This design was run with a modified .lib file in place of the original IHP SG13G2 PDK's. Gate delays, capacitances and power were changed (see the excerpt below), so these are not the results of the original IHP SG13G2. The PDK's .lef, .gds and wire RC files are unchanged.

$ cat src/rtl/cond_flag_ctrl_if.sv
// Execute-stage condition-flag controller bus: decode strobes and flag writes in,
// architectural flags, gated Memory-stage strobes, kill indication and skip counter out.
interface cond_flag_ctrl_if #(
    parameter int FLAG_W = 2,
    parameter int CNT_W  = 8
);
    logic              Stall;
    logic              Flush;
    logic              ValidE;
    logic              CondEx;
    logic [1:0]        FlagWE;
    logic [FLAG_W-1:0] ALUFlags1;
    logic [FLAG_W-1:0] ALUFlags2;
    logic              PCSE;
    logic              RegWE;
    logic              MemWE;
    logic [FLAG_W-1:0] Flags1;
    logic [FLAG_W-1:0] Flags2;
    logic              PCSrcM;
    logic              RegWriteM;
    logic              MemWriteM;
    logic              KillE;
    logic [CNT_W-1:0]  SkipCount;

    modport master (
        output Stall, Flush, ValidE, CondEx, FlagWE, ALUFlags1, ALUFlags2,
               PCSE, RegWE, MemWE,
        input  Flags1, Flags2, PCSrcM, RegWriteM, MemWriteM, KillE, SkipCount
    );

    modport slave (
        input  Stall, Flush, ValidE, CondEx, FlagWE, ALUFlags1, ALUFlags2,
               PCSE, RegWE, MemWE,
        output Flags1, Flags2, PCSrcM, RegWriteM, MemWriteM, KillE, SkipCount
    );
endinterface

$ cat src/rtl/cond_flag_ctrl.sv
// Commits or squashes the Execute instruction from CondEx, owns the two flag groups,
// registers gated Memory-stage strobes and kills the two slots behind a taken branch.
module cond_flag_ctrl #(
    parameter int FLAG_W = 2,
    parameter int CNT_W  = 8
) (
    input  logic           clk,
    input  logic           rst_n,
    cond_flag_ctrl_if.slave bus
);
    typedef enum logic [1:0] {RUN, KILL1, KILL2} state_t;

    localparam logic [CNT_W-1:0] CNT_MAX = {CNT_W{1'b1}};

    state_t            state, state_nxt;
    logic              exec_e;
    logic              skip_e;
    logic [FLAG_W-1:0] flags1_q, flags2_q;
    logic              pcsrc_q, regwrite_q, memwrite_q;
    logic [CNT_W-1:0]  skip_q;

    // Flush kills the slot outright; kill states squash the branch shadow.
    assign exec_e = bus.ValidE & bus.CondEx & (state == RUN) & ~bus.Flush;
    assign skip_e = bus.ValidE & ~bus.CondEx & (state == RUN) & ~bus.Stall & ~bus.Flush;

    always_ff @(posedge clk or negedge rst_n) begin
        if (!rst_n) begin
            state <= RUN;
        end else begin
            // NOTE: sequential state uses non-blocking assignments so every register
            // samples pre-edge values regardless of block ordering.
            state <= state_nxt;
        end
    end

    always_comb begin
        // NOTE: default first so every path assigns state_nxt and no latch is inferred.
        state_nxt = state;
        if (bus.Flush) begin
            state_nxt = RUN;
        end else if (!bus.Stall) begin
            unique case (state)
                RUN:     if (exec_e && bus.PCSE) state_nxt = KILL1;
                KILL1:   state_nxt = KILL2;
                KILL2:   state_nxt = RUN;
                default: state_nxt = RUN;
            endcase
        end
    end

    always_ff @(posedge clk or negedge rst_n) begin
        if (!rst_n) begin
            flags1_q <= '0;
            flags2_q <= '0;
        end else begin
            if (exec_e && bus.FlagWE[0] && !bus.Stall) flags1_q <= bus.ALUFlags1;
            if (exec_e && bus.FlagWE[1] && !bus.Stall) flags2_q <= bus.ALUFlags2;
        end
    end

    always_ff @(posedge clk or negedge rst_n) begin
        if (!rst_n) begin
            pcsrc_q    <= 1'b0;
            regwrite_q <= 1'b0;
            memwrite_q <= 1'b0;
        end else if (bus.Flush) begin
            pcsrc_q    <= 1'b0;
            regwrite_q <= 1'b0;
            memwrite_q <= 1'b0;
        end else if (!bus.Stall) begin
            pcsrc_q    <= bus.PCSE  & exec_e;
            regwrite_q <= bus.RegWE & exec_e;
            memwrite_q <= bus.MemWE & exec_e;
        end
    end

    always_ff @(posedge clk or negedge rst_n) begin
        if (!rst_n) begin
            skip_q <= '0;
        end else if (skip_e && skip_q != CNT_MAX) begin
            skip_q <= skip_q + CNT_W'(1);
        end
    end

    assign bus.Flags1    = flags1_q;
    assign bus.Flags2    = flags2_q;
    assign bus.PCSrcM    = pcsrc_q;
    assign bus.RegWriteM = regwrite_q;
    assign bus.MemWriteM = memwrite_q;
    assign bus.KillE     = (state != RUN);
    assign bus.SkipCount = skip_q;
endmodule

$ cat src/flat_wrapper.sv
// flat-port wrapper written by rule: the top's interface ports become plain ports
module cond_flag_ctrl_flat 
#(
    parameter int FLAG_W = 2,
    parameter int CNT_W  = 8
)
  (clk, rst_n, bus_Stall, bus_Flush, bus_ValidE, bus_CondEx, bus_FlagWE, bus_ALUFlags1, bus_ALUFlags2, bus_PCSE, bus_RegWE, bus_MemWE, bus_Flags1, bus_Flags2, bus_PCSrcM, bus_RegWriteM, bus_MemWriteM, bus_KillE, bus_SkipCount);
  cond_flag_ctrl_if #(.FLAG_W(FLAG_W), .CNT_W(CNT_W)) bus_i ();
  input  logic clk;
  input  logic rst_n;
  input wire logic [$bits(bus_i.Stall)-1:0] bus_Stall;
  input wire logic [$bits(bus_i.Flush)-1:0] bus_Flush;
  input wire logic [$bits(bus_i.ValidE)-1:0] bus_ValidE;
  input wire logic [$bits(bus_i.CondEx)-1:0] bus_CondEx;
  input wire logic [$bits(bus_i.FlagWE)-1:0] bus_FlagWE;
  input wire logic [$bits(bus_i.ALUFlags1)-1:0] bus_ALUFlags1;
  input wire logic [$bits(bus_i.ALUFlags2)-1:0] bus_ALUFlags2;
  input wire logic [$bits(bus_i.PCSE)-1:0] bus_PCSE;
  input wire logic [$bits(bus_i.RegWE)-1:0] bus_RegWE;
  input wire logic [$bits(bus_i.MemWE)-1:0] bus_MemWE;
  output wire logic [$bits(bus_i.Flags1)-1:0] bus_Flags1;
  output wire logic [$bits(bus_i.Flags2)-1:0] bus_Flags2;
  output wire logic [$bits(bus_i.PCSrcM)-1:0] bus_PCSrcM;
  output wire logic [$bits(bus_i.RegWriteM)-1:0] bus_RegWriteM;
  output wire logic [$bits(bus_i.MemWriteM)-1:0] bus_MemWriteM;
  output wire logic [$bits(bus_i.KillE)-1:0] bus_KillE;
  output wire logic [$bits(bus_i.SkipCount)-1:0] bus_SkipCount;
  assign bus_i.Stall = bus_Stall;
  assign bus_i.Flush = bus_Flush;
  assign bus_i.ValidE = bus_ValidE;
  assign bus_i.CondEx = bus_CondEx;
  assign bus_i.FlagWE = bus_FlagWE;
  assign bus_i.ALUFlags1 = bus_ALUFlags1;
  assign bus_i.ALUFlags2 = bus_ALUFlags2;
  assign bus_i.PCSE = bus_PCSE;
  assign bus_i.RegWE = bus_RegWE;
  assign bus_i.MemWE = bus_MemWE;
  assign bus_Flags1 = bus_i.Flags1;
  assign bus_Flags2 = bus_i.Flags2;
  assign bus_PCSrcM = bus_i.PCSrcM;
  assign bus_RegWriteM = bus_i.RegWriteM;
  assign bus_MemWriteM = bus_i.MemWriteM;
  assign bus_KillE = bus_i.KillE;
  assign bus_SkipCount = bus_i.SkipCount;
  cond_flag_ctrl #(.FLAG_W(FLAG_W), .CNT_W(CNT_W)) u_core (.clk(clk), .rst_n(rst_n), .bus(bus_i));
endmodule
$ cat config.mk
export PLATFORM = ihp-sg13g2
export DESIGN_NAME = cond_flag_ctrl_flat
export DESIGN_NICKNAME = d
export VERILOG_FILES = /design/src/rtl/cond_flag_ctrl_if.sv /design/src/rtl/cond_flag_ctrl.sv /design/src/flat_wrapper.sv
export SDC_FILE = /design/constraint.sdc
export NUM_CORES = 1
export LEC_CHECK = 0
export ABC_AREA = 1
export BUFFER_PORTS_ARGS = -buffer_cell sg13g2_buf_2
export CAP_MARGIN = 20
export CORE_MARGIN = 20
export CORE_UTILIZATION = 35
export DETAILED_ROUTE_END_ITERATION = 10
export LIB_FILES = /design/modified/sg13g2_stdcell_typ_1p20V_25C.lib
export PLACE_DENSITY_LB_ADDON = 0.3
export SLEW_MARGIN = 40
export SYNTH_ARGS = -nofsm -noshare
export SYNTH_HDL_FRONTEND = slang
export SYNTH_SLANG_ARGS = --single-unit
export TNS_END_PERCENT = 20
$ cat constraint.sdc
create_clock -name clk -period 1 [get_ports clk]
set_clock_uncertainty 0.05 [all_clocks]
set_input_delay 0.2 -clock clk [delete_from_list [all_inputs] [get_ports clk]]
set_output_delay 0.2 -clock clk [all_outputs]
set_load 0.01 [all_outputs]
$ cat ihp-sg13g2_excerpts/config.mk
# Excerpt of ihp-sg13g2/config.mk
# A value set with ?= is a default, which the design's own settings replace.
export DONT_USE_CELLS += \
sg13g2_lgcp_1 \
sg13g2_sighold \
sg13g2_slgcp_1 \
sg13g2_dfrbp_2
export IO_PLACER_V ?= Metal2
export IO_PLACER_H ?= Metal3
export MIN_ROUTING_LAYER    ?= Metal2
export MAX_ROUTING_LAYER    ?= Metal5
$ cat ihp-sg13g2_excerpts/tech.lef
# Excerpt of ihp-sg13g2/lef/sg13g2_tech.lef
LAYER Metal2
  TYPE ROUTING ;
  DIRECTION VERTICAL ;
  PITCH 0.48 ;
  WIDTH 0.20 ;
END Metal2
LAYER Metal3
  TYPE ROUTING ;
  DIRECTION HORIZONTAL ;
  PITCH 0.42 ;
  WIDTH 0.20 ;
END Metal3
LAYER Metal4
  TYPE ROUTING ;
  DIRECTION VERTICAL ;
  PITCH 0.48 ;
  WIDTH 0.20 ;
END Metal4
LAYER Metal5
  TYPE ROUTING ;
  DIRECTION HORIZONTAL ;
  PITCH 0.42 ;
  WIDTH 0.20 ;
END Metal5
# Excerpt of ihp-sg13g2/lef/sg13g2_stdcell.lef
SITE CoreSite
  CLASS CORE ;
  SIZE 0.48 BY 3.78 ;
END CoreSite
$ cat ihp-sg13g2_excerpts/setRC.tcl
# Excerpt of ihp-sg13g2/setRC.tcl
# Resistance in kohm and capacitance in pF, per um of wire. Final timing uses extracted values instead.
set_layer_rc -layer Metal2 -resistance 2.53519E-03 -capacitance 1.69121E-04
set_layer_rc -layer Metal3 -resistance 1.54329E-03 -capacitance 1.82832E-04
set_layer_rc -layer Metal4 -resistance 6.31424E-04 -capacitance 1.66454E-04
set_layer_rc -layer Metal5 -resistance 6.84051E-04 -capacitance 8.57431E-05
set_wire_rc -signal -resistance 2.07259E-03 -capacitance 1.73072E-04
set_wire_rc -clock -resistance 2.48603E-03 -capacitance 1.44812E-04
$ cat ihp-sg13g2_excerpts/modified/cells.lib
/* modified .lib: these are not the original PDK's values */
/* An excerpt, not the whole library; the values are the modified ones that the flow read. Cells:
   for some kinds of gate, the type with the most instances after synthesis of the first run. It
   also covers part of the worst setup path after layout of the first run. Some of that path's arcs
   have their delay table, with only the index points near the path's slews and loads. Where several
   tables fit an arc's edges, the slowest sets its delay; tables that set no delay on this path are
   left out. The other tables are samples, cut to their first index points. Other cells, attributes
   and tables are omitted. */
/* /design/modified/sg13g2_stdcell_typ_1p20V_25C.lib (modified) */
library (sg13g2_stdcell_typ_1p20V_25C) {
  delay_model : table_lookup;
  capacitive_load_unit (1,pf);
  leakage_power_unit : "1pW";
  time_unit : "1ns";
  voltage_unit : "1V";
  nom_voltage : 1.2;
  power_lut_template (POWER_7x7ds1) {
    variable_1 : input_transition_time;
    variable_2 : total_output_net_capacitance;
  }
  lu_table_template (TIMING_DELAY_7x7ds1) {
    variable_1 : input_net_transition;
    variable_2 : total_output_net_capacitance;
  }
  power_lut_template (passive_POWER_7x1ds1) {
    variable_1 : input_transition_time;
  }
  cell (sg13g2_buf_1) {
    area : 7.2576;
    cell_leakage_power : 57.3648;
    pin (X) {
      direction : "output";
      function : "A";
    }
    pin (A) {
      direction : "input";
      capacitance : 0.00294241;
    }
  }
  cell (sg13g2_buf_2) {
    area : 9.072;
    pin (X) {
      direction : "output";
      function : "A";
      timing () {
        related_pin : "A";
        timing_sense : positive_unate;
        timing_type : combinational;
        cell_fall (TIMING_DELAY_7x7ds1) {
          index_1 ("0.0186, 0.0966");
          index_2 ("0.001, 0.0468, 0.078");
          values ( \
            "0.0482277, 0.0968287, 0.124588", \
            "0.0768897, 0.126518, 0.154344" \
          );
        }
      }
    }
    pin (A) {
      direction : "input";
      capacitance : 0.00340504;
    }
  }
  cell (sg13g2_dfrbpq_1) {
    area : 48.9888;
    cell_leakage_power : 398.202;
    pin (Q) {
      direction : "output";
      function : "IQ";
    }
    pin (CLK) {
      direction : "input";
      capacitance : 0.00252041;
      internal_power () {
        rise_power (passive_POWER_7x1ds1) {
          index_1 ("0.0186, 0.0966, 0.174");
          values ( \
            "0.0124829, 0.0120464, 0.0120762" \
          );
        }
      }
    }
    pin (D) {
      direction : "input";
      capacitance : 0.00129185;
    }
    pin (RESET_B) {
      direction : "input";
      capacitance : 0.00462886;
    }
    ff (IQ,IQN) {
      clear : "RESET_B'";
      clocked_on : "CLK";
      next_state : "D";
    }
  }
  cell (sg13g2_dfrbpq_2) {
    area : 50.8032;
    pin (Q) {
      direction : "output";
      function : "IQ";
      timing () {
        related_pin : "CLK";
        timing_sense : non_unate;
        timing_type : rising_edge;
        cell_fall (TIMING_DELAY_7x7ds1) {
          index_1 ("0.0186, 0.0966");
          index_2 ("0.001, 0.0468");
          values ( \
            "0.158456, 0.217711", \
            "0.194154, 0.25334" \
          );
        }
      }
    }
    pin (CLK) {
      direction : "input";
      capacitance : 0.00252894;
    }
    pin (D) {
      direction : "input";
      capacitance : 0.00129518;
    }
    pin (RESET_B) {
      direction : "input";
      capacitance : 0.00466896;
    }
    ff (IQ,IQN) {
      clear : "RESET_B'";
      clocked_on : "CLK";
      next_state : "D";
    }
  }
  cell (sg13g2_inv_1) {
    area : 5.4432;
    cell_leakage_power : 42.2121;
    pin (Y) {
      direction : "output";
      function : "!(A)";
    }
    pin (A) {
      direction : "input";
      capacitance : 0.00369901;
    }
  }
  cell (sg13g2_inv_4) {
    area : 10.8864;
    pin (Y) {
      direction : "output";
      function : "!(A)";
      timing () {
        related_pin : "A";
        timing_sense : negative_unate;
        timing_type : combinational;
        cell_rise (TIMING_DELAY_7x7ds1) {
          index_1 ("0.0186, 0.0966");
          index_2 ("0.001, 0.0936");
          values ( \
            "0.0238953, 0.120706", \
            "0.0444244, 0.181358" \
          );
        }
      }
    }
    pin (A) {
      direction : "input";
      capacitance : 0.0144752;
    }
  }
  cell (sg13g2_nand2_1) {
    area : 7.2576;
    cell_leakage_power : 43.0602;
    pin (Y) {
      direction : "output";
      function : "!(A*B)";
      timing () {
        related_pin : "B";
        timing_sense : negative_unate;
        timing_type : combinational;
        cell_fall (TIMING_DELAY_7x7ds1) {
          index_1 ("0.0186, 0.0966");
          index_2 ("0.001, 0.0234");
          values ( \
            "0.038567, 0.140993", \
            "0.0656638, 0.181566" \
          );
        }
      }
      internal_power () {
        related_pin : "B";
        rise_power (POWER_7x7ds1) {
          index_1 ("0.0186, 0.0966, 0.174");
          index_2 ("0.001, 0.0234");
          values ( \
            "0.00186061, 0.00200133", \
            "0.0017151, 0.00187149", \
            "0.00182606, 0.00181267" \
          );
        }
      }
    }
    pin (A) {
      direction : "input";
      capacitance : 0.00317452;
    }
    pin (B) {
      direction : "input";
      capacitance : 0.00327593;
    }
  }
  cell (sg13g2_nor2_1) {
    area : 7.2576;
    cell_leakage_power : 60.5342;
    pin (Y) {
      direction : "output";
      function : "!(A+B)";
    }
    pin (A) {
      direction : "input";
      capacitance : 0.00325353;
    }
    pin (B) {
      direction : "input";
      capacitance : 0.00312339;
    }
  }
  cell (sg13g2_nor2b_1) {
    area : 9.072;
    pin (Y) {
      direction : "output";
      function : "!(A+!B_N)";
      timing () {
        related_pin : "A";
        timing_sense : negative_unate;
        timing_type : combinational;
        cell_rise (TIMING_DELAY_7x7ds1) {
          index_1 ("0.0186, 0.0966, 0.174");
          index_2 ("0.001, 0.0234");
          values ( \
            "0.0533362, 0.253813", \
            "0.0879637, 0.307074", \
            "0.106631, 0.357571" \
          );
        }
      }
    }
    pin (A) {
      direction : "input";
      capacitance : 0.00312812;
    }
    pin (B_N) {
      direction : "input";
      capacitance : 0.00242455;
    }
  }
  cell (sg13g2_o21ai_1) {
    area : 9.072;
    cell_leakage_power : 103.845;
    pin (Y) {
      direction : "output";
      function : "!((A1+A2)*B1)";
      timing () {
        related_pin : "A1";
        timing_sense : negative_unate;
        timing_type : combinational;
        cell_rise (TIMING_DELAY_7x7ds1) {
          index_1 ("0.0186, 0.0966");
          index_2 ("0.001, 0.0234, 0.039");
          values ( \
            "0.0842203, 0.28177, 0.41704", \
            "0.120139, 0.3226, 0.458227" \
          );
        }
      }
    }
    pin (A1) {
      direction : "input";
      capacitance : 0.00445045;
    }
    pin (A2) {
      direction : "input";
      capacitance : 0.00440959;
    }
    pin (B1) {
      direction : "input";
      capacitance : 0.00423671;
    }
  }
  cell (sg13g2_or2_1) {
    area : 9.072;
    cell_leakage_power : 55.1496;
    pin (X) {
      direction : "output";
      function : "(A+B)";
      timing () {
        related_pin : "B";
        timing_sense : positive_unate;
        timing_type : combinational;
        cell_fall (TIMING_DELAY_7x7ds1) {
          index_1 ("0.0186, 0.0966");
          index_2 ("0.001, 0.0234");
          values ( \
            "0.0731139, 0.128176", \
            "0.10028, 0.156078" \
          );
        }
      }
    }
    pin (A) {
      direction : "input";
      capacitance : 0.00227125;
    }
    pin (B) {
      direction : "input";
      capacitance : 0.00211335;
    }
  }
  cell (sg13g2_xnor2_1) {
    area : 14.5152;
    cell_leakage_power : 186.976;
    pin (Y) {
      direction : "output";
      function : "!(A^B)";
      timing () {
        related_pin : "B";
        timing_sense : positive_unate;
        timing_type : combinational;
        when : "A";
        cell_fall (TIMING_DELAY_7x7ds1) {
          index_1 ("0.0186, 0.0966, 0.174");
          index_2 ("0.001, 0.0234");
          values ( \
            "0.0568325, 0.12892", \
            "0.0821268, 0.156121", \
            "0.0985509, 0.173459" \
          );
        }
      }
      internal_power () {
        related_pin : "B";
        rise_power (POWER_7x7ds1) {
          index_1 ("0.0186, 0.0966");
          index_2 ("0.001, 0.0234");
          values ( \
            "0.00882967, 0.00879298", \
            "0.00845539, 0.00863038" \
          );
        }
      }
    }
    pin (A) {
      direction : "input";
      capacitance : 0.00528448;
    }
    pin (B) {
      direction : "input";
      capacitance : 0.00478301;
    }
  }
}
(results with the modified .lib)
After elaboration in Yosys (flattened, before gate mapping)
Cells that the tools add are included.

storage, ports and cells
  logic and storage cells = 45
  output and inout bits = 16
  input port bits = 15
  register bits after elaboration = 17

cells by class
  add/subtract/negate cells = 1
  eq/ne operators = 4
  reductions and logical operators = 10
  bitwise operators = 13
  muxes and demuxes = 10

operators by type and width
  cell                 number
  $and 1x1->1          10
  $add 8x1->8 const B  1
  $ne 8x8->1 const B   1
  $logic_and 1x1->1    6
  $mux 1               6
  $mux 2               3
  $pmux 2 s2           1
  $ne 3x3->1 const B   1
  $not 1->1            3
  $eq 2x1->1 const B   1
  $logic_not 2->1      1
  $ne 2x1->1 const B   1
  $reduce_and 2->1     1
  $reduce_bool 2->1    1
  $logic_not 1->1      1

Depth between registers and ports, before layout
Gate-level depths: netlist of the first run.

  depth in word-level cells = 8
  depth in mapped cells = 8
  gate-level depth less buffers = 7

Worst setup path after synthesis of the first run
Ideal clock, no wire load.

  path type = input -> register
  from = in bus_Flush
  to = reg u_core.pcsrc_q, in the netlist u_core.bus.PCSrcM
  data required time = 0.816 ns
  library setup time = 0.134 ns
  cell stages on the path = 5
  path buffers = 0
  data arrival time = 0.850 ns
  setup slack = -0.035 ns
  cell sequence = inv_4 > nand4_1 > nor2b_2 > nand3_1 > o21ai_1

between the ends
  cells in the longest elaborated chain, start to end = 5
  elaborated cells between the ends (all ways) = 6
  those cells by class = eq/ne (1); mux (2); bitwise (3)

ends and longest elaborated chain
  element               RTL line              text
  from (decl)           flat_wrapper.sv:12    input wire logic [$bits(bus_i.Flush)-1:0] bus_Flush;
  $not 1->1             cond_flag_ctrl.sv:23  assign exec_e = bus.ValidE & bus.CondEx & (state == RUN) & ~bus.Flush;
  $and 1x1->1           cond_flag_ctrl.sv:23
  $and 1x1->1           cond_flag_ctrl.sv:71  pcsrc_q <= bus.PCSE & exec_e;
  $mux 1                cond_flag_ctrl.sv:70  end else if (!bus.Stall) begin
  $mux 1                cond_flag_ctrl.sv:66  end else if (bus.Flush) begin
  to (signal assigned)  cond_flag_ctrl.sv:71
  to (decl)             cond_flag_ctrl.sv:19  logic pcsrc_q, regwrite_q, memwrite_q;

Parallel ways exist; a longest one is shown, timed or not. The select of a mux whose other input is x is not followed.
A chain may end at the register's enable or synchronous reset.

Worst setup path after layout of the first run
  from = reg u_core.state[0]
  to = reg u_core.skip_q[1], in the netlist u_core.bus.SkipCount[1]

between the ends
  cells in the longest elaborated chain, start to end = 5

ends and longest elaborated chain
  element                    RTL line              text
  from (decl)                cond_flag_ctrl.sv:15  state_t state, state_nxt;
  from (signal assigned)     cond_flag_ctrl.sv:32  state <= state_nxt;
  $logic_not 2->1            cond_flag_ctrl.sv:24  assign skip_e = bus.ValidE & ~bus.CondEx & (state == RUN) & ~bus.Stall & ~bus.Flush;
  $and 1x1->1 (3 in series)  cond_flag_ctrl.sv:24
  $logic_and 1x1->1          cond_flag_ctrl.sv:80  end else if (skip_e && skip_q != CNT_MAX) begin
  to (signal assigned)       cond_flag_ctrl.sv:81  skip_q <= skip_q + CNT_W'(1);
  to (decl)                  cond_flag_ctrl.sv:20  logic [CNT_W-1:0] skip_q;

Every way passes these cells.

The excerpt's cells in the synthesized netlist of the first run
instances and area
  cell type                     number  area of all instances (sq um)
  nand2_1                       21      152.4
  dfrbpq_1                      17      832.8
  inv_1                         9       49.0
  xnor2_1                       6       87.1
  nor2_1                        6       43.5
  o21ai_1                       5       45.4
  inv_4                         3       32.7
  or2_1                         3       27.2
  nor2b_1                       2       18.1
  buf_1                         2       14.5
  types not in the excerpt (5)  18      183.3
  total                         92      1,486.0

Cell delays on the worst setup path of the routed design of the first run
With extracted wires. A load is pins plus wire; the timer also models wire resistance, so a delay can differ from the table's value at that load.

start of the path
  path type = register -> register
  launch clock arrival = 0.1455 ns

arc by arc
  cell type  timing arc  edge in and out  input wire delay (ns)  slew at the input (ns)  load capacitance (pF)  arc delay (ns)  output arrival (ns)
  dfrbpq_2   CLK -> Q    rise -> fall     0.0000                 0.0423                  0.0240                 0.1988          0.3444
  inv_4      A -> Y      fall -> rise     0.0004                 0.0469                  0.0093                 0.0413          0.3861
  nand4_1    A -> Y      rise -> fall     0.0001                 0.0312                  0.0044                 0.0976          0.4838
  buf_2      A -> X      fall -> fall     0.0000                 0.0942                  0.0108                 0.0866          0.5704
  or2_1      B -> X      fall -> fall     0.0001                 0.0246                  0.0096                 0.0964          0.6668
  buf_4      A -> X      fall -> fall     0.0001                 0.0390                  0.0421                 0.0795          0.7465
  nor2b_1    A -> Y      fall -> rise     0.0003                 0.0362                  0.0043                 0.0910          0.8378
  nand2_1    B -> Y      rise -> fall     0.0000                 0.0836                  0.0055                 0.0839          0.9218
  xnor2_1    B -> Y      fall -> fall     0.0000                 0.0529                  0.0018                 0.0705          0.9923

at the end point
  data arrival time = 0.9923 ns
  data required time = 0.9869 ns
  setup slack = -0.0054 ns

(results with the modified .lib)
==> flow_results.org, run 1 <==
** Final layout
- Antenna fix cells :: 0
- The library cells used most frequently in the layout, excluding fill and tap cells, are 40 x buf_2, 21 x nand2_1, 15 x buf_1, 15 x dfrbpq_1, 9 x inv_1.
- Utilization of the core after routing :: 0.5065
- The final layout contains 160 nets.
- Layout overhead on the synthesized area :: 33.58%
- Total of fill cells in the finished design :: 245
- Non-filler instance count after layout :: around 150
- Leading cell type in the layout, fill and taps excluded :: buf_2
- In the final layout, the multi-input gates occupy 580.6 µm².
- After routing the design area is approximately 2000 µm².
- FF/Latch Area :: between 800 and 900 µm²
- Of the cells placed in the final design, the portion with a size suffix greater than 1 is 0.3699.

** Placement
- Post-Place Worst Slack :: -0.1027 ns
- Post-detailed-placement half-perimeter wirelength :: roughly 2.5 mm
- Port buffer count :: 30
- Once placement completed, the tool counted placed cells totaling around 140.
- Placed Instance Area :: approximately 1900 µm²
- Routability-driven placement congestion ratio :: roughly 0.57

** Drt
- Count of routing violations after the opening detailed-route iteration :: 32
- Routed wire length :: around 3.1 mm
- The pre-antenna-repair detailed-routing pass consisted of 4 iterations.
- After detailed routing, the average wire length per cell comes to around 21 µm.
- Wl on Metal2 :: approximately 1.5 mm
- Metal3 routed WL :: about 1.5 mm
- The detail route stage leaves a number of antenna-violating nets equal to 0.
- Metal4 layer wire length in the routed design :: 26 µm
- The final route contains 740 vias.
- After detailed routing, the number of vias per cell comes to 5.068.
- Remaining design rule violation count :: 0

** Timing
- At the pin with the least slew margin, the transition time is 0.1650 ns.
- In the finished design, the share of the clock period the worst path needs comes to 1.005.
- Worst slack on hold paths :: 0.1586 ns
- Setup repair after global routing could not meet its margin everywhere.
- The max-fanout violation count came to 0.
- The worst pin sits at a relative slew slack of 0.9342.
- Fmax :: 994.6 MHz
- Final slew viol count :: 0
- Final Critical Period :: 1.005 ns
- Least setup slack across all paths after layout :: -0.005438 ns
- In the final timing run, aggregate negative setup slack is -0.005438 ns.
- Hold violation count in the final report :: 0
- Setup violations remaining at the end of the flow were counted as 1.

** Synthesis
- After synthesis, the netlist uses 15 different library cells.
- Synthesis inferred 17 register bits.
- Of the post-synthesis cell area, the dominant cell type holds 0.5604.
- Xor and xnor fraction of the mapped netlist area :: 0.05861
- Fraction of the mapped netlist area in compound gates :: 0.03053
- The cell count after synthesis came out at 92.
- Combined area of all synthesized cells :: roughly 1500 µm²
- Synthesized area per cell :: 16.15 µm²
- Ranked by total cell area, the synthesized netlist is headed by dfrbpq_1 56%, nand2_1 10%, xnor2_1 5.9%.
- Post-synth top area cell :: dfrbpq_1
- Share of synthesized area occupied by flip-flops and latches :: 0.5604
- Synthesis produced a netlist with a net count of between 100 and 150.
- Synth warnings :: 1
- Mux share of post-synthesis cell area :: 0
- Main combinational cell family by area after synthesis :: simple AND/OR/NAND/NOR gates
- Basic-gate share of the synthesized area counting and, or, nand and nor cells :: 0.2857

** Status
- Failing checks :: setup timing
- Status :: finished with violations

** Power
- Internal cell power :: between 1 and 1.5 mW
- Across the VDD grid, the largest voltage drop is between 10,000 and 15,000 µV.
- Fraction of power consumed by combinational cells :: 0.166
- Lkg Pwr :: between 70 and 80 nW
- Fraction of power consumed by the clock network :: 0.158
- Ratio of total power to cell area :: slightly above 900 nW/µm²
- Total power for the finished layout comes to around 1.8 mW.
- For this design the total switching power over the nets is between 0.3 and 0.4 mW.
- Switching portion of total power :: 0.1812
- Share of power burned in registers :: 0.677

** Floorplanning
- The design received a total of 0 well taps at floorplan.
- Die ar. :: ~11,000 µm²
- From bottom edge to top edge, the die measures 105.2 µm.
- In this run the core area contains 16 standard-cell rows.
- Measured along the x axis, the die boundary spans about 110 µm.
- For this configuration, the core starts out at a cell density of 0.3792.
- Floorplan core area :: ~3900 µm²
- During I/O placement, the number of pins put on the boundary was 31.

** Clock network
- Clock tree synthesis inserted a total of 5 buffers.
- Clock-pin slew on the worst setup and hold paths :: approximately 0.04 ns
- CTS tree :: built
- Count of hold buffers inserted by post-cts repair :: 0
- Max Buffers Root-to-Sink :: 2
- Clock latency on the worst-skew pair, taken at its later pin, is ~0.15 ns.
- Sink count of the clock tree :: 17
- The H-tree generated during clock tree synthesis spans 2 levels.
- The cell sitting at the root of the clock tree is a buf_2.

** Job
- # Max-Cap Violations :: 0

** Critical path
- The worst setup path is captured at a register.
- The worst setup path is of the reg2reg kind.
- In this run the worst path has a maximum fanout of 8.
- The slowest stage of the critical path is the dfrbpq_2 cell.
- Cells along the critical path :: inv_4 > nand4_1 > buf_2 > or2_1 > buf_4 > nor2b_1 > nand2_1 > xnor2_1
- STA classifies the critical path startpoint as a register.
- Delay of the slowest critical-path stage :: roughly 0.2 ns
- STA puts the critical path data arrival time at roughly 0.99 ns.
- Data on the critical path is required at its endpoint by around 1 ns.

** Global routing
- Global routing finished with a remaining overflow of 0.
- The first global-routing pass estimated ~5.1 mm of wire.
- The via count of the first global-routing pass came to about 830.
- The number of antenna violations at the first check in global routing was 0.
- In the global route stage, overall resource usage came out at 0.04357.
- Entering global routing, the biggest net connects 9 pins.

** Min path
- Min-Delay Path Class :: in2async
[flip-flops by register name, indices dropped and copies added, names as in the netlist]
name,flops
u_core.state,2
u_core.bus.PCSrcM,1
u_core.bus.Flags1,2
u_core.bus.RegWriteM,1
u_core.bus.Flags2,2
u_core.bus.SkipCount,8
u_core.bus.MemWriteM,1
[timing repair]
item | CTS | global route
setup endpoints to repair | 12 | 16
pin swaps | 3 | 3
setup buffers | 1 | 1
gates resized for setup | 2 | 7
[cell type report]
class | instances | area share
timing repair buffer | 48 | 0.2112
sequential | 17 | 0.4214
multi-input combinational | 61 | 0.2925
clock buffer | 8 | 0.03382
inverter | 12 | 0.04113
[Yosys cell counts, drive strengths merged]
library cell	instances
nand2	21
xnor2	6
nor2	6
nand3	6
inv	12
nand4	6
o21ai	5
nor2b	3
buf	2
nand2b	4
dfrbpq	17
or2	3
or4	1
[critical path: cells and delay by family (launching register included)]
kind | cells | cell delay [ns]
flops | 1 | 0.20
simple gates | 4 | 0.37
xor+xnor | 1 | 0.07
buf+inv | 3 | 0.21
[power groups by stage]
stage	Combinational, mW	Clock, mW	Sequential, mW
after global placement	0.293	0	1.24
after floorplan	0.0794	0	1.28
after detailed placement	0.299	0	1.24
after global routing	0.337	0.324	1.24
final	0.301	0.286	1.23
after CTS	0.303	0.298	1.23
[worst paths after layout]
path	from	endpoint	slack, ns	cells after the start
max	u_core.state[0]	u_core.bus.SkipCount[1]	-0.005	8
min	rst_n	u_core.bus.Flags1[0]	0.16	1
max reg2reg	u_core.state[0]	u_core.bus.SkipCount[1]	-0.005	8
min reg2reg	u_core.bus.SkipCount[5]	u_core.bus.SkipCount[5]	0.24	1
max in group asynchronous	rst_n	u_core.bus.SkipCount[1]	0.53	2
min in group clk	bus_RegWE	u_core.bus.RegWriteM	0.17	3
[per-layer routing]
| layer | track usage | part of all wire |
|---|---|---|
| Metal2 | 0.1036 | 0.50 |
| Metal3 | 0.07437 | 0.49 |
| Metal4 | 0 | 0.0085 |
| Metal5 | 0 | 0 |
[cell families after synthesis]
family                    count (synthesis)
AOI/OAI and AO/OA                         5
and+or+nand+nor                          50
buffers and inverters                    14
xor gates and xnor gates                  6
DFF                                      17
No activity file was read; power rests on OpenSTA's default activity.
==> run 2, diff against run 1 <==
clock period = 0.95 ns   (was 1 ns; I/O delays follow)
(results with the modified .lib)
==> flow_results.org, run 2 (synthesized netlist as in run 1, its figures left out) <==
** Clock network
- TritonCTS built the clock tree.
- The tree is rooted in a buf_2.
- Clock latency on the worst-skew pair :: approximately 0.15 ns
- CTS built an H-tree with a depth of 2.
- Number of CTS-inserted buffers :: 5
- Max Buffers Root-to-Sink :: 2
- The clock drives 17 sinks.
- Clock-pin slew on the worst setup and hold paths :: about 0.04 ns
- Count of hold buffers inserted by post-cts repair :: 0

** Placement
- Post-placement cell count :: 140
- Post-detailed-placement half-perimeter wirelength :: roughly 2.5 mm
- Post-Place Worst Slack :: -0.1811 ns
- Routability-driven placement congestion ratio :: around 0.54
- The count of buffers added on input and output ports is 30.

** Drt
- Across all layers, the routed design uses 770 vias.
- Dividing the detail-routed wire length by the instance count gives a little over 20 µm.
- DRT antenna net count :: 0
- For this block, the routed nets add up to 3.090 mm of wire.
- Count of routing violations after the opening detailed-route iteration :: 21
- Remaining design rule violation count :: 0
- The first TritonRoute pass finished after 4 iterations.
- In the routed layout, each cell is associated on average with a via count of approximately 5.1.

** Timing
- Fmax :: 972.6 MHz
- Worst-margin pin slew :: between 0.1 and 0.15 ns
- Least setup slack across all paths after layout :: -0.07816 ns
- Max-fanout violation count :: 0
- Relative slew margins :: 0.9511
- Hold violation count in the final report :: 0
- Post-Route Setup TNS :: -0.6439 ns
- Endpoints failing setup :: 14
- Final slew viol count :: 0
- Portion of the clock cycle consumed by the worst path in the final layout :: 1.082
- Unrepaired setup endpoints after global routing :: true
- Final Critical Period :: between 1 and 1.5 ns

** Final layout
- In the final layout, the multi-input gates occupy between 500 and 600 µm².
- 0 antenna diodes ended up in the layout.
- Layout overhead on the synthesized area :: 36.63%
- Most frequent cells in the layout :: 40 x buf_2, 20 x buf_1, 18 x nand2_1, 14 x dfrbpq_1, 9 x inv_1
- Registers take 838.3 µm².
- The register with the most flip-flops in the layout has 8 of them.
- After the last flow step, the layout net total stands at between 150 and 200.
- Total of fill cells in the finished design :: between 200 and 250
- Leaving out fill and tap cells, the most frequent cell in the layout is buf_2.
- In the final layout, the share of cells above drive strength 1 is 0.3642.
- The count of cells in the finished layout, fillers not included, comes to between 150 and 200.

** Global routing
- The first global-routing pass estimated 4.910 mm of wire.
- Maximum number of pins on one net before global-route repair :: 9
- Across every metal layer, demand over resource in global routing totals 0.04318.
- Total congestion overflow after global routing :: 0
- The via count of the first global-routing pass came to 833.
- Number of antenna violations at the first check in global routing :: 0

** Power
- Internal cell power :: approximately 1.6 mW
- The share of total power dissipated in the clock network is 0.159.
- The analysis attributes to cell leakage a power of a little under 80 nW.
- Fraction of power consumed by combinational cells :: 0.170
- IR analysis of the VDD net gives a maximum drop of approximately 9200 µV.
- Switching pwr :: between 0.3 and 0.4 mW
- Share of power burned in registers :: 0.671
- Ratio of total power to cell area :: about 950 nW/µm²
- Switching portion of total power :: 0.1875

** Floorplanning
- Die ar. :: between 10,000 and 15,000 µm²
- Horiz. Die Dim :: about 110 µm
- In this run the count of I/O pins placed on the die edge is 31.
- Y dimension of the die :: ~110 µm
- Floorplan core area :: approximately 3900 µm²
- During tapcell insertion the tool placed 0 well taps.
- For this configuration, the core starts out at a cell density of 0.3792.
- After floorplanning, the core was divided into 16 placement rows.

** Critical path
- STA classifies the critical path endpoint as a register.
- Crit Path Category :: reg2reg
- The critical path goes through nand3_1 > buf_1 > nor2_1 > nand2_1 > nor2_1 > nand2_2 > xnor2_1.
- By instance count, the cell type seen most on the critical path is nor2_1.
- Along the worst path, the maximum fanout reaches 2.
- For the worst setup path, the data required time is between 0.9 and 1 ns.
- The worst setup path is launched from a register.
- STA puts the critical path data arrival time at about 1 ns.
- Delay of the slowest critical-path stage :: about 0.18 ns
- The slowest stage of the critical path is the dfrbpq_1 cell.

** Min path
- Min-Delay Path Class :: in2reg

** Status
- The final reports fail on setup timing.
- The flow ran to the end, but the final reports show violations.

** Job
- The tool flagged a number of max-cap violations equal to 0.
run 2: stage by stage:
stage	power [mW]	hold WS (ns)	cell area, µm²	util
6_report	1.937	0.1605	2030	0.5181
5_1_grt	2.025	0.1531	2030	0.5181
4_1_cts	1.942	0.1531	1992	0.5083
3_5_place_dp	1.632	0.2354	1909	0.4870
3_3_place_gp	1.621	0.2306	1909	0.4870
2_1_floorplan	1.431	0.2166	1495	-
run 2: final timing paths:
check / start / to / slack (ns) / cells after the start
worst max-delay path: u_core.bus.SkipCount[1] / u_core.bus.SkipCount[5] / -0.08 / 7
worst min-delay path: bus_RegWE / u_core.bus.RegWriteM / 0.16 / 3
worst max register to register: u_core.bus.SkipCount[1] / u_core.bus.SkipCount[5] / -0.08 / 7
worst min register to register: u_core.bus.Flags1[1] / u_core.bus.Flags1[1] / 0.24 / 2
max in group asynchronous: rst_n / u_core.bus.SkipCount[7] / 0.52 / 2
min in group asynchronous: rst_n / u_core.bus.Flags2[0] / 0.17 / 1
run 2: cell type report:
class | count | share of cell area
multi-input combinational | 61 | 0.2860
clock buffer | 8 | 0.03307
inverter | 12 | 0.04379
timing repair buffer | 53 | 0.2243
sequential | 17 | 0.4129
run 2: power by group through the flow:
stage | logic, mW | registers, mW | clock network, mW
3_5_place_dp | 0.325 | 1.31 | 0
2_1_floorplan | 0.0841 | 1.35 | 0
5_1_grt | 0.364 | 1.31 | 0.351
3_3_place_gp | 0.315 | 1.31 | 0
4_1_cts | 0.327 | 1.30 | 0.320
6_report | 0.329 | 1.30 | 0.308
run 2: layer usage:
metal / share of wire / track usage / vias to the layer above / wire (µm)
Metal1: - / - / 421 / -
Metal2: 0.53 / 0.1067 / 339 / 1631
Metal3: 0.46 / 0.07072 / 10 / 1424
Metal4: 0.011 / 0 / 0 / 34
Metal5: 0 / 0 / - / 0
run 2: timing repair:
| action | 4_1_cts | 5_1_grt |
|---|---|---|
| gates resized for setup | 4 | 8 |
| setup buffers | 1 | 2 |
| pin swaps | 4 | 2 |
| setup endpoints to repair | 16 | 16 |
run 2: worst max-delay path, delay by kind of cell, from the launching register on:
kind / cells / cell delay, ns
AND/OR/NAND/NOR: 5 / 0.54
flip-flops: 1 / 0.18
buffers and inverters: 1 / 0.08
XOR/XNOR: 1 / 0.07
==> run 3, diff against run 2 <==
PLACE_DENSITY_LB_ADDON = not set   (was 0.3)
clock period = 1 ns   (was 0.95 ns; I/O delays follow)
(results with the modified .lib)
==> flow_results.org, run 3 (synthesized netlist as in run 1, its figures left out) <==
** Global routing
- Vias in the first global route :: 744
- Fraction of Metal2 tracks used by global routing :: 0.1004
- Maximum number of pins on one net before global-route repair :: 9
- Total congestion overflow after global routing :: 0
- Layer with the highest usage :: Metal2
- Metal4 demand-to-capacity share in global routing :: 0
- Across every metal layer, demand over resource in global routing totals 0.04145.
- Number of antenna violations at the first check in global routing :: 0
- The first global-routing pass estimated 4.658 mm of wire.
- For this run, global-route usage on Metal3 was measured as 0.06939.

** Clock network
- CTS tree :: built
- Number of CTS-inserted buffers :: 5
- The clock reaches the later pin of the worst-skew pair after approximately 0.15 ns.
- Max Buffers Root-to-Sink :: 2
- Clock tree root driver cell :: buf_2
- Sink count of the clock tree :: 17
- # H-tree levels :: 2
- Clock-pin slew was measured on the worst setup and hold paths at 0.04 ns.

** Drt
- The first TritonRoute pass finished after 4 iterations.
- After detailed routing, the number of remaining DRC violations is 0.
- Via Count :: between 700 and 800
- Routed wire length :: 3.123 mm
- Dividing the detail-routed wire length by the instance count gives roughly 21 µm.
- Average vias per placed instance :: between 5 and 6
- DRT antenna net count :: 0
- For this block, the initial DRC count from the detailed router was 40.

** Floorplanning
- Floorplan core area :: between 3000 and 4000 µm²
- For this configuration, the core starts out at a cell density of 0.3792.
- The flow inserted 0 tap cells.
- Die ar. :: between 10,000 and 15,000 µm²
- Y dimension of the die :: around 110 µm
- Boundary Pins :: 31
- Total number of placement rows :: 16
- The die is 105.2 µm wide.

** Timing
- Headroom to the max-slew limit came out at 0.9357.
- Fmax :: 956.9 MHz
- After layout, the worst setup slack is -0.04499 ns.
- The max-slew violation total from the final report is 0.
- Hold violation count in the final report :: 0
- The max-fanout violation count came to 0.
- Endpoints failing setup :: 9
- Worst-margin pin slew :: 0.1611 ns
- Unrepaired setup endpoints after global routing :: true
- The routed design could run at a clock period as short as 1.045 ns.
- Of the available clock period, the critical path in the final layout requires 1.045.

** Critical path
- Cells along the critical path :: inv_4 > nand4_1 > or2_1 > buf_4 > nor2b_1 > nand2_1 > xnor2_1
- In this design, the largest share of critical-path delay is due to simple AND/OR/NAND/NOR gates.
- Delay of the slowest critical-path stage :: roughly 0.19 ns
- Worst EP arrival :: about 1.0 ns
- In this run the worst path has a maximum fanout of 8.
- For this design, the slowest cell found on the critical path is dfrbpq_2.
- Required time of the critical path :: 0.99 ns
- Critical path capture point type :: register
- STA classifies the critical path startpoint as a register.
- Crit Path Category :: reg2reg
- Together, buffers and inverters on the worst path number 2.

** Final layout
- Most frequent cells in the layout :: 38 x buf_2, 21 x nand2_1, 17 x buf_1, 15 x dfrbpq_1, 9 x inv_1
- Once layout is complete, the cells apart from fillers number 146.
- The register with the most flip-flops in the layout has 8 of them.
- Leading cell type in the layout, fill and taps excluded :: buf_2
- Net count reported at finish :: 160
- Antenna fix cells :: 0
- Fraction of layout cells with a size suffix above 1 :: 0.3630
- Layout overhead on the synthesized area :: 33.58%

** Placement
- At the end of routability-driven placement, the weighted congestion stood at between 0.5 and 0.6.
- In this run the tool buffered the top-level ports with 30 buffer cells.
- Detailed placement ended at an HPWL of 2.496 mm.
- Post-placement cell count :: 136

** Power
- Worst IR Drop VDD :: about 8300 µV
- Total power draw :: between 1.5 and 2 mW
- In this run the power density over the cells is around 920 nW/µm².
- Lkg Pwr :: between 70 and 80 nW

** Status
- Status :: finished with violations
- Failing checks :: setup timing

** Job
- Across the run, the number of max-cap violations was 0.

** Min path
- Min-Delay Path Class :: in2async
run 3: cell types whose count changed in the layout (fill, tap and decap cells not counted):
cell      before  now
nor2b_1        2    1
dfrbpq_2       3    2
nor2_1         3    0
inv_8          1    0
buf_1         20   17
buf_2         40   38
inv_4          2    3
nand2_1       18   21
nand2_2        3    0
nor2b_2        1    2
dfrbpq_1      14   15
nor2_2         3    6
run 3: power by group:
part	internal [mW]	switching [mW]
Combinational	0.152	0.155
Clock	0.138	0.150
Sequential	1.20	0.0363
run 3: timing repair:
item                                    in CTS  in global routing
resized for setup                            2                  6
endpoints found under the setup margin      12                 15
pin swaps                                    6                  2
setup buffers                                1                  1
hold buffers                                 0                  0
run 3: cell type report:
| class | instances | area [µm²] |
|---|---|---|
| fill | 242 | 1934 |
| inverter | 12 | 81.65 |
| multi-input combinational | 61 | 584.2 |
| timing repair buffer | 48 | 415.5 |
| clock buffer | 8 | 67.13 |
| sequential | 17 | 836.4 |
run 3: worst paths after layout:
| kind | slack (ns) | startpoint | cells past startpoint | to |
|---|---|---|---|---|
| max in group asynchronous | 0.52 | rst_n | 2 | u_core.bus.Flags1[1] |
| min reg2reg | 0.22 | u_core.bus.SkipCount[5] | 1 | u_core.bus.SkipCount[5] |
| max | -0.04 | u_core.state[0] | 7 | u_core.bus.SkipCount[1] |
| min in group clk | 0.17 | bus_MemWE | 3 | u_core.bus.MemWriteM |
| max reg2reg | -0.04 | u_core.state[0] | 7 | u_core.bus.SkipCount[1] |
| min | 0.17 | rst_n | 1 | u_core.bus.Flags1[0] |
run 3: metal layers:
metal,wire (µm),vias up,share of wire
Metal4,40,0,0.013
Metal5,0,-,0
Metal3,1518,10,0.49
Metal1,-,410,-
Metal2,1564,322,0.50
run 3: per-stage QoR:
stage          setup TNS, ns  cell area, µm²  worst slack (ns)  utilization  hold slack, ns
6_report             -0.2391            1985          -0.04499       0.5065          0.1716
5_1_grt              -0.9731            1985           -0.1147       0.5065          0.1616
3_5_place_dp         -0.6995            1874          -0.08359       0.4782          0.2134
3_3_place_gp         -0.4810            1874          -0.05234       0.4782          0.2128
4_1_cts             -0.09954            1958          -0.02280       0.4995          0.1642
2_1_floorplan        -0.1928            1490          -0.03041            -          0.2166
